`config.mk`:
```
export PLATFORM = asap7
export DESIGN_NAME = sn76489_psg
export DESIGN_NICKNAME = d
export VERILOG_FILES = /design/src/rtl/sn76489_psg.sv
export SDC_FILE = /design/constraint.sdc
export NUM_CORES = 1
export LEC_CHECK = 0
export BUFFER_PORTS_ARGS = -buffer_cell BUFx3_ASAP7_75t_R
export CORE_UTILIZATION = 28
export CORNER = WC
export CTS_CLUSTER_DIAMETER = 40
export CTS_CLUSTER_SIZE = 30
export DETAILED_ROUTE_END_ITERATION = 8
export GPL_TIMING_DRIVEN = 1
export HOLD_SLACK_MARGIN = 3.0
export SKIP_CTS_REPAIR_TIMING = 1
export SYNTH_ARGS = -nofsm -noshare
export SYNTH_HDL_FRONTEND = slang
export SYNTH_SLANG_ARGS = --single-unit
```
`constraint.sdc`:
```
# times in ps, capacitances in fF
create_clock -name clock_i -period 1980 [get_ports clock_i]
set_input_delay 495 -clock clock_i [delete_from_list [all_inputs] [get_ports clock_i]]
set_output_delay 495 -clock clock_i [all_outputs]
set_load 1 [all_outputs]
```
`src/rtl/sn76489_psg.sv`:
```
// SN76489-style PSG: three square tone channels, one LFSR noise channel,
// per-channel attenuation, mixed into a signed 8-bit sample.
module sn76489_psg #(
    parameter bit CLOCK_DIV_16 = 1'b1
) (
    input  logic       clock_i,
    input  logic       res_i,
    input  logic       clock_en_i,
    input  logic       ce_n_i,
    input  logic       we_n_i,
    input  logic [7:0] d_i,
    output logic       ready_o,
    output logic       tone1_o,
    output logic       tone2_o,
    output logic       tone3_o,
    output logic       noise_o,
    output logic [7:0] aout_o
);

    logic [9:0]  f_q [3];
    logic [3:0]  a_q [4];
    logic [9:0]  cnt_q [3];
    logic [2:0]  tone_q;
    logic [2:0]  nctl_q;
    logic [2:0]  reg_q;
    logic [14:0] lfsr_q;
    logic        armed_q;
    logic        ready_q;
    logic [4:0]  busy_q;
    logic [3:0]  pre_q;
    logic [10:0] ncnt_q;
    logic        t3_d_q;
    logic signed [7:0] aout_q;
    logic signed [7:0] mix;

    logic       accept;
    logic       tick;
    logic       shift;
    logic [2:0] wreg;
    logic       tone_w;
    logic       wf_hi;
    logic       wf_lo;
    logic       wa;
    logic       wn;

    assign accept = !ce_n_i && !we_n_i && ready_q && armed_q;
    assign wreg   = d_i[7] ? d_i[6:4] : reg_q;
    assign tone_w = !wreg[0] && (wreg != 3'd6);
    assign wf_hi  = tone_w && !d_i[7];
    assign wf_lo  = tone_w && d_i[7];
    assign wa     = wreg[0];
    assign wn     = (wreg == 3'd6);

    assign tick = clock_en_i && (!CLOCK_DIV_16 || pre_q == 4'hF);

    always_ff @(posedge clock_i or posedge res_i) begin
        if (res_i) begin
            for (int i = 0; i < 3; i++) f_q[i] <= '0;
            for (int i = 0; i < 4; i++) a_q[i] <= 4'hF;
            nctl_q <= '0;
            reg_q  <= '0;
        end else if (accept) begin
            if (d_i[7]) reg_q <= d_i[6:4];
            unique case (1'b1)
                wf_hi: f_q[wreg[2:1]][9:4] <= d_i[5:0];
                wf_lo: f_q[wreg[2:1]][3:0] <= d_i[3:0];
                wa:    a_q[wreg[2:1]] <= d_i[3:0];
                wn:    nctl_q <= d_i[2:0];
            endcase
        end
    end

    // armed_q enforces one write per ce/we strobe
    always_ff @(posedge clock_i or posedge res_i) begin
        if (res_i) begin
            armed_q <= 1'b1;
            ready_q <= 1'b1;
            busy_q  <= '0;
        end else begin
            if (ce_n_i || we_n_i) armed_q <= 1'b1;
            else if (accept) armed_q <= 1'b0;
            if (accept) begin
                ready_q <= 1'b0;
                busy_q  <= '0;
            end else if (!ready_q && clock_en_i) begin
                busy_q <= busy_q + 5'd1;
                if (busy_q == 5'd31) ready_q <= 1'b1;
            end
        end
    end

    always_ff @(posedge clock_i or posedge res_i) begin
        if (res_i) begin
            pre_q  <= '0;
            ncnt_q <= '0;
            t3_d_q <= 1'b0;
        end else begin
            t3_d_q <= tone_q[2];
            if (clock_en_i) begin
                pre_q  <= pre_q + 4'd1;
                ncnt_q <= ncnt_q + 11'd1;
            end
        end
    end

    // f_q of 0 or 1 parks the square output high
    always_ff @(posedge clock_i or posedge res_i) begin
        if (res_i) begin
            for (int i = 0; i < 3; i++) cnt_q[i] <= '0;
            tone_q <= '0;
        end else if (tick) begin
            for (int i = 0; i < 3; i++) begin
                if (f_q[i] <= 10'd1) begin
                    cnt_q[i]  <= f_q[i];
                    tone_q[i] <= 1'b1;
                end else if (cnt_q[i] <= 10'd1) begin
                    cnt_q[i]  <= f_q[i];
                    tone_q[i] <= !tone_q[i];
                end else begin
                    cnt_q[i] <= cnt_q[i] - 10'd1;
                end
            end
        end
    end

    always_comb begin
        shift = 1'b0;
        unique case (nctl_q[1:0])
            2'd0: shift = clock_en_i && (&ncnt_q[8:0]);
            2'd1: shift = clock_en_i && (&ncnt_q[9:0]);
            2'd2: shift = clock_en_i && (&ncnt_q);
            2'd3: shift = tone_q[2] && !t3_d_q;
        endcase
    end

    always_ff @(posedge clock_i or posedge res_i) begin
        if (res_i) begin
            lfsr_q <= 15'h4000;
        end else if (accept && wn) begin
            lfsr_q <= 15'h4000;
        end else if (shift) begin
            lfsr_q <= {nctl_q[2] ? lfsr_q[0] ^ lfsr_q[1] : lfsr_q[0],
                       lfsr_q[14:1]};
        end
    end

    function automatic logic [4:0] amp(input logic [3:0] a);
        logic [4:0] v;
        unique case (a)
            4'd0:  v = 5'd31;
            4'd1:  v = 5'd25;
            4'd2:  v = 5'd20;
            4'd3:  v = 5'd16;
            4'd4:  v = 5'd12;
            4'd5:  v = 5'd10;
            4'd6:  v = 5'd8;
            4'd7:  v = 5'd6;
            4'd8:  v = 5'd5;
            4'd9:  v = 5'd4;
            4'd10: v = 5'd3;
            4'd11: v = 5'd2;
            4'd12: v = 5'd2;
            4'd13: v = 5'd1;
            4'd14: v = 5'd1;
            4'd15: v = 5'd0;
        endcase
        return v;
    endfunction

    function automatic logic signed [7:0] lvl(input logic [3:0] a,
                                              input logic o);
        logic signed [7:0] v;
        v = signed'({3'b000, amp(a)});
        return o ? v : -v;
    endfunction

    always_comb begin
        mix = lvl(a_q[0], tone_q[0]) + lvl(a_q[1], tone_q[1])
            + lvl(a_q[2], tone_q[2]) + lvl(a_q[3], lfsr_q[0]);
    end

    always_ff @(posedge clock_i or posedge res_i) begin
        if (res_i) aout_q <= '0;
        else aout_q <= mix;
    end

    assign ready_o = ready_q;
    assign tone1_o = tone_q[0];
    assign tone2_o = tone_q[1];
    assign tone3_o = tone_q[2];
    assign noise_o = lfsr_q[0];
    assign aout_o  = aout_q;

endmodule

```
# Yosys cells after proc, flatten, opt, wreduce, memory -nomap -nowiden
# Memory sizes are Yosys's and may differ from the RTL's.
# Index checks and enable logic that the tools add are counted.
# W data, S select, Z words.
[word_totals]
romBits = 320
word_cells = 138
regBits = 131
mem_count = 4
[op_classes]
mux = 38
addsub = 13
n_lt_le_gt_ge = 8
n_eq_ne = 7
reduce_logical = 43
bitwise = 2
[memory_table]
columns = ["memory", "words", "word_bits", "rd", "rd_clocked_by_memory_dff", "wr", "line", "rtl"]
rows = [
  ["(name not given)", 16, 5, 1, 0, 0, "149", "unique case (a)"],
  ["(name not given)", 16, 5, 1, 0, 0, "149", ""],
  ["(name not given)", 16, 5, 1, 0, 0, "149", ""],
  ["(name not given)", 16, 5, 1, 0, 0, "149", ""],
]
[op_table]
columns = ["operator", "n"]
rows = [
  ["$mux W10", 7],
  ["$bwmux W30", 2],
  ["$le A10 B1 Y1 const B", 6],
  ["$pmux W30 S2", 1],
  ["$demux W10 S2", 2],
  ["$mux W8", 4],
  ["$neg A5 Y8", 4],
  ["$mux W15", 2],
  ["$sub A10 B1 Y10 const B", 3],
  ["$add A8 B8 Y8", 3],
  ["$bwmux W16", 1],
  ["$reduce_bool A2 Y1", 8],
  ["$logic_and A1 B1 Y1", 14],
  ["$reduce_and A2 Y1", 7],
  ["$mux W1", 12],
  ["$add A11 B1 Y11 const B", 1],
  ["$reduce_and A11 Y1", 1],
  ["$mux W5", 2],
  ["$reduce_and A10 Y1", 1],
  ["$logic_not A1 Y1", 9],
  ["$reduce_and A9 Y1", 1],
  ["$demux W4 S2", 1],
  ["$mux W4", 2],
  ["$add A5 B1 Y5 const B", 1],
  ["other kinds (15)", 16],
]

# Longest topological paths before layout
[depth]
ltp_word = 8
mapped_depth = 16
depth_no_buf = 15

# Least setup slack after synthesis
# OpenSTA, ideal clock, no wires.
[synth_path]
kind = "reg2reg"
start = "register a_q[10] (netlist name)"
end = "register aout_q[7], in the netlist aout_o[7]"
arrival_time_ps = 850.9
synth_period_minus_slack_ps = 885.1
stages_incl_launch_ff = 17
slack_ps = 1094.9
t_required_ps = 1945.9
cell_sequence = "DFFASRHQNx1 > BUFx2 > INVx1 > MAJx2 > AO21x1 > AO221x1 > FAx1 > FAx1 > INVx1 > NOR2x1 > FAx1 > MAJx2 > MAJx2 > MAJx2 > OAI21x1 > OA22x2 > XNOR2x2"
[synth_via]
elab_chain_cells = 6
[synth_lines]
columns = ["item", "line", "rtl"]
rows = [
  ["start, declared", "21", "logic [3:0] a_q [4];"],
  ["start signal, assigned by index", "67", "wa: a_q[wreg[2:1]] <= d_i[3:0];"],
  ["$mem_v2 Z16 W5 *", "n/a", ""],
  ["$neg A5 Y8", "174", "return o ? v : -v;"],
  ["$mux W8 *", "174", ""],
  ["$add A8 B8 Y8 *", "178", "mix = lvl(a_q[0], tone_q[0]) + lvl(a_q[1], tone_q[1])"],
  ["$add A8 B8 Y8 * (2 in series)", "179", "+ lvl(a_q[2], tone_q[2]) + lvl(a_q[3], lfsr_q[0]);"],
  ["via mix[7]", "34", "logic signed [7:0] mix;"],
  ["end signal, assigned", "184", "else aout_q <= mix;"],
  ["end, declared", "33", "logic signed [7:0] aout_q;"],
]
# Mark *: on every way through the listed nets, which the timed path passes. The rest lies on a longest branch.
# A chain may end at the register's enable or synchronous reset.

# Worst setup path after layout
[layout_path]
start = "register tone_q[2]"
end = "register aout_q[7], in the netlist aout_o[7]"
[layout_via]
elab_chain_cells = 3
[layout_lines]
columns = ["item", "line", "rtl"]
rows = [
  ["start, declared", "23", "logic [2:0] tone_q;"],
  ["start signal, assigned by index", "118", "tone_q[i] <= !tone_q[i];"],
  ["$mux W8", "174", ""],
  ["$add A8 B8 Y8 (2 in series)", "179", ""],
  ["via mix[7]", "34", ""],
]
# The timed path passes the listed nets, and every way through them passes these cells.

==> flow_metrics.py <==
metrics = {
    "logic_synthesis": {
        "yosysTopAreaCellShare": 0.413,
        "synth_comb_area_leader": "simple AND/OR/NAND/NOR gates",
        "synth-main-ff-cell": "DFFASRHQNx1",
        "yosysSeqAreaShare": 0.413,
        "async_reset_ff_frac": 1.00,
        "synth_area_leaders": "DFFASRHQNx1 (41%), NAND2x1 (7.7%), OA21x2 (7.5%)",
        "synth_simple_gate_area_frac": 0.218,
        "syn_area_um2": 120,
        "synth_compound_area_frac": 0.212,
        "synth_common_cells": "DFFASRHQNx1 (131), NAND2x1 (106), INVx1 (89)",
        "synthAdderAreaFrac": 0.0341,
        "synth.distinct_cells": 40,
        "synth_xor_area_frac": 0.0307,
        "yosys.area.top_type": "DFFASRHQNx1",
        "ys_warn_count": 1,
        "ys_ff_latch": 131,
        "synth_cells": 871,
        "avgSynthCellArea_um2": 0.138,
        "synth.most_common_cell": "DFFASRHQNx1",
    },
    "timing": {
        "rsz0062_at_grt": "false",
        "setup_ws_ps": 979,
        "tightest_slew_ps": 245,
        "fin_crit_sh": 0.506,
        "slew_violations": 0,
        "fin_hold_ws_ps": 82.8,
        "relSlewSlack": 0.233,
        "period_minus_slack_ps": 1001,
        "skew_ps": 8.12,
        "setup_viol": 0,
        "fin_tns_setup_ps": 0,
        "hold_viol": 0,
        "clock.fmax_mhz": 999,
    },
    "setup_path": {
        "critPathMaxFanout": 15,
        "crit_type": "reg -> reg",
        "path_cells": "INVx1 > OA211x2 > AO21x1 > AO221x1 > FAx1 > FAx1 > INVx1 > NOR2x1 > FAx1 > MAJx2 > MAJx2 > MAJx2 > OAI21x1 > OA22x2 > XNOR2x2",
        "cp-start-kind": "register",
        "end_kind": "register",
        "max_stage_delay_ps": 156,
        "worstPathArrival_ps": 1093,
        "cpMaxStageDelayCell": "DFFASRHQNx1",
        "required_ps": 2072,
    },
    "cts": {
        "htreeDepth": 4,
        "clk_latency_ps": 125,
        "clkTransAtPathRegs_ps": 22,
        "cts_inserted_buffers": 17,
        "clock-sinks": 131,
        "clock-root-buffer": "BUFx4",
        "cts.path.max_buffers": 2,
        "cts_tree": "built",
    },
    "placement": {
        "gp_congestion": 0.542,
        "pre_cts_ws_ps": 976,
        "port_buffers": 25,
        "dp.final_hpwl_mm": 1.52,
    },
    "finish": {
        "multi_input_area_um2": 59.4,
        "diodes": 0,
        "nNetsFinal": 992,
        "ff_latch_area_um2": 49.7,
        "area_growth_pct": 8.79,
        "fillers": 1944,
        "utilization": 0.308,
        "post_route_cells_drive_above_1_share": 0.275,
    },
    "floorplan": {
        "fp.dieH_um": 22.7,
        "io_pins": 26,
        "die-width_um": 22.7,
        "design.core.area_um2": 424,
        "die-area_um2": 516,
        "initial_utilization": 0.283,
        "rows": 76,
    },
    "detailed_routing": {
        "finalWirelength_mm": 2.19,
        "routed_via_density": 6.95,
        "vias": 7860,
        "drc": 0,
        "ant_nets": 0,
        "drt_iter0_drc": 233,
        "dr.pass1.iters": 4,
        "wl_per_cell_um": 1.93,
    },
    "pwr": {
        "comb_power_share": 0.530,
        "p_int_uw": 251,
        "p_total_uw": 401,
        "seqPwrFrac": 0.314,
        "switching_share": 0.370,
        "ir_drop_uv": 1610,
        "switching_power_uw": 148,
        "power_density_mw_per_mm2": 3060,
        "pwr-share-clk": 0.156,
        "leakagePower_nw": 1280,
    },
    "global_route": {
        "grt_pass1_vias": 6924,
        "grt_max_degree": 68,
        "grt_overflow": 0,
        "grt.total_usage": 0.0530,
        "grt_pass1_wl_mm": 3.52,
    },
    "worst_hold_path": {
        "hold_path_class": "reg -> reg",
    },
    "status": {
        "outcome": "completed",
    },
    "run": {
        "max-cap-violations": 0,
    },
}
-- routing by layer --
metal	global-route usage	wire, um	part of all wire
M7	0	0	0
M6	0	0	0
M5	0.0131	40	0.018
M4	0.0129	138	0.063
M3	0.104	1080	0.50
M2	0.130	921	0.42
-- worst max-delay path: cells and delay by family (launching register included) --
family,cells,cell delay (ps)
buffers and inverters,2,107
adders and majority gates,6,420
AOI/OAI and AO/OA,5,212
xor gates and xnor gates,1,43
and+or+nand+nor,1,29
DFF,1,156
-- layout make-up --
| cell class | instances | share of cell area |
|---|---|---|
| Tie cell | 131 | 0.0438 |
| Clock inverter | 10 | 0.00669 |
| Tap cell | 152 | 0.0339 |
| Multi-Input combinational cell | 568 | 0.455 |
| Inverter | 90 | 0.0310 |
| Clock buffer | 22 | 0.0321 |
| Timing Repair Buffer | 27 | 0.0182 |
| Sequential cell | 131 | 0.380 |
-- state kept, by name, summed over array words and instances, names as in the netlist --
signal   count
nctl_q       3
f_q         30
tone_q       3
reg_q        3
busy_q       5
a_q         16
ncnt_q      11
cnt_q       30
t3_d_q       1
lfsr_q      15
armed_q      1
ready_o      1
pre_q        4
aout_o       8
-- logic make-up after synthesis --
| kind of cell | after synthesis |
|---|---|
| XOR/XNOR | 23 |
| flip-flops | 131 |
| other | 1 |
| AO/OA/AOI/OAI | 231 |
| adder cells (fa/ha/maj) | 24 |
| buffers and inverters | 171 |
| AND/OR/NAND/NOR | 290 |
-- layout by cell type (no fill, tap or decap), drive strengths merged, types with 8 or more instances in the layout --
cell | synthesis | routed
DFFASRHQN | 131 | 131
TIEHI | 1 | 131
NAND2 | 106 | 106
INV | 90 | 100
OA21 | 88 | 88
BUF | 81 | 49
OR3 | 46 | 46
AO21 | 41 | 41
AND3 | 35 | 35
OAI21 | 32 | 32
AND2 | 28 | 28
OA211 | 28 | 28
OR2 | 20 | 20
AND4 | 20 | 20
NOR2 | 18 | 18
XNOR2 | 16 | 16
FA | 13 | 13
MAJ | 11 | 11
OAI22 | 10 | 10
AND5 | 8 | 8
-- final timing paths --
| path | start | endpoint | slack (ps) | depth (start not counted) |
|---|---|---|---|---|
| min in group asynchronous | res_i | ncnt_q[2]$_DFFE_PP0P_ | 423 | 2 |
| hold reg to reg | cnt_q[5]$_DFFE_PP0P_ | cnt_q[5]$_DFFE_PP0P_ | 83 | 1 |
| max in group asynchronous | res_i | a_q[1]$_DFFE_PP1P_ | 1255 | 3 |
| hold / removal | cnt_q[5]$_DFFE_PP0P_ | cnt_q[5]$_DFFE_PP0P_ | 83 | 1 |
| setup / recovery | tone_q[2]$_DFFE_PP0P_ | aout_o[7]$_DFF_PP0_ | 979 | 15 |
| setup reg to reg | tone_q[2]$_DFFE_PP0P_ | aout_o[7]$_DFF_PP0_ | 979 | 15 |
-- through the flow --
stage	std cells	cell area [um2]
after floorplan	1001	126
after global placement	1099	126
after detailed placement	1099	126
after CTS	1131	131
after global routing	1131	131
final	1131	131
-- power by group through the flow --
stage	Sequential [mW]	Clock (mW)	Combinational, mW
2_1_floorplan	0.115	0	0.219
3_3_place_gp	0.127	0	0.213
3_5_place_dp	0.127	0	0.214
4_1_cts	0.126	0.0636	0.214
5_1_grt	0.128	0.0657	0.225
6_report	0.126	0.0626	0.212
No activity file was read; power rests on OpenSTA's default activity.
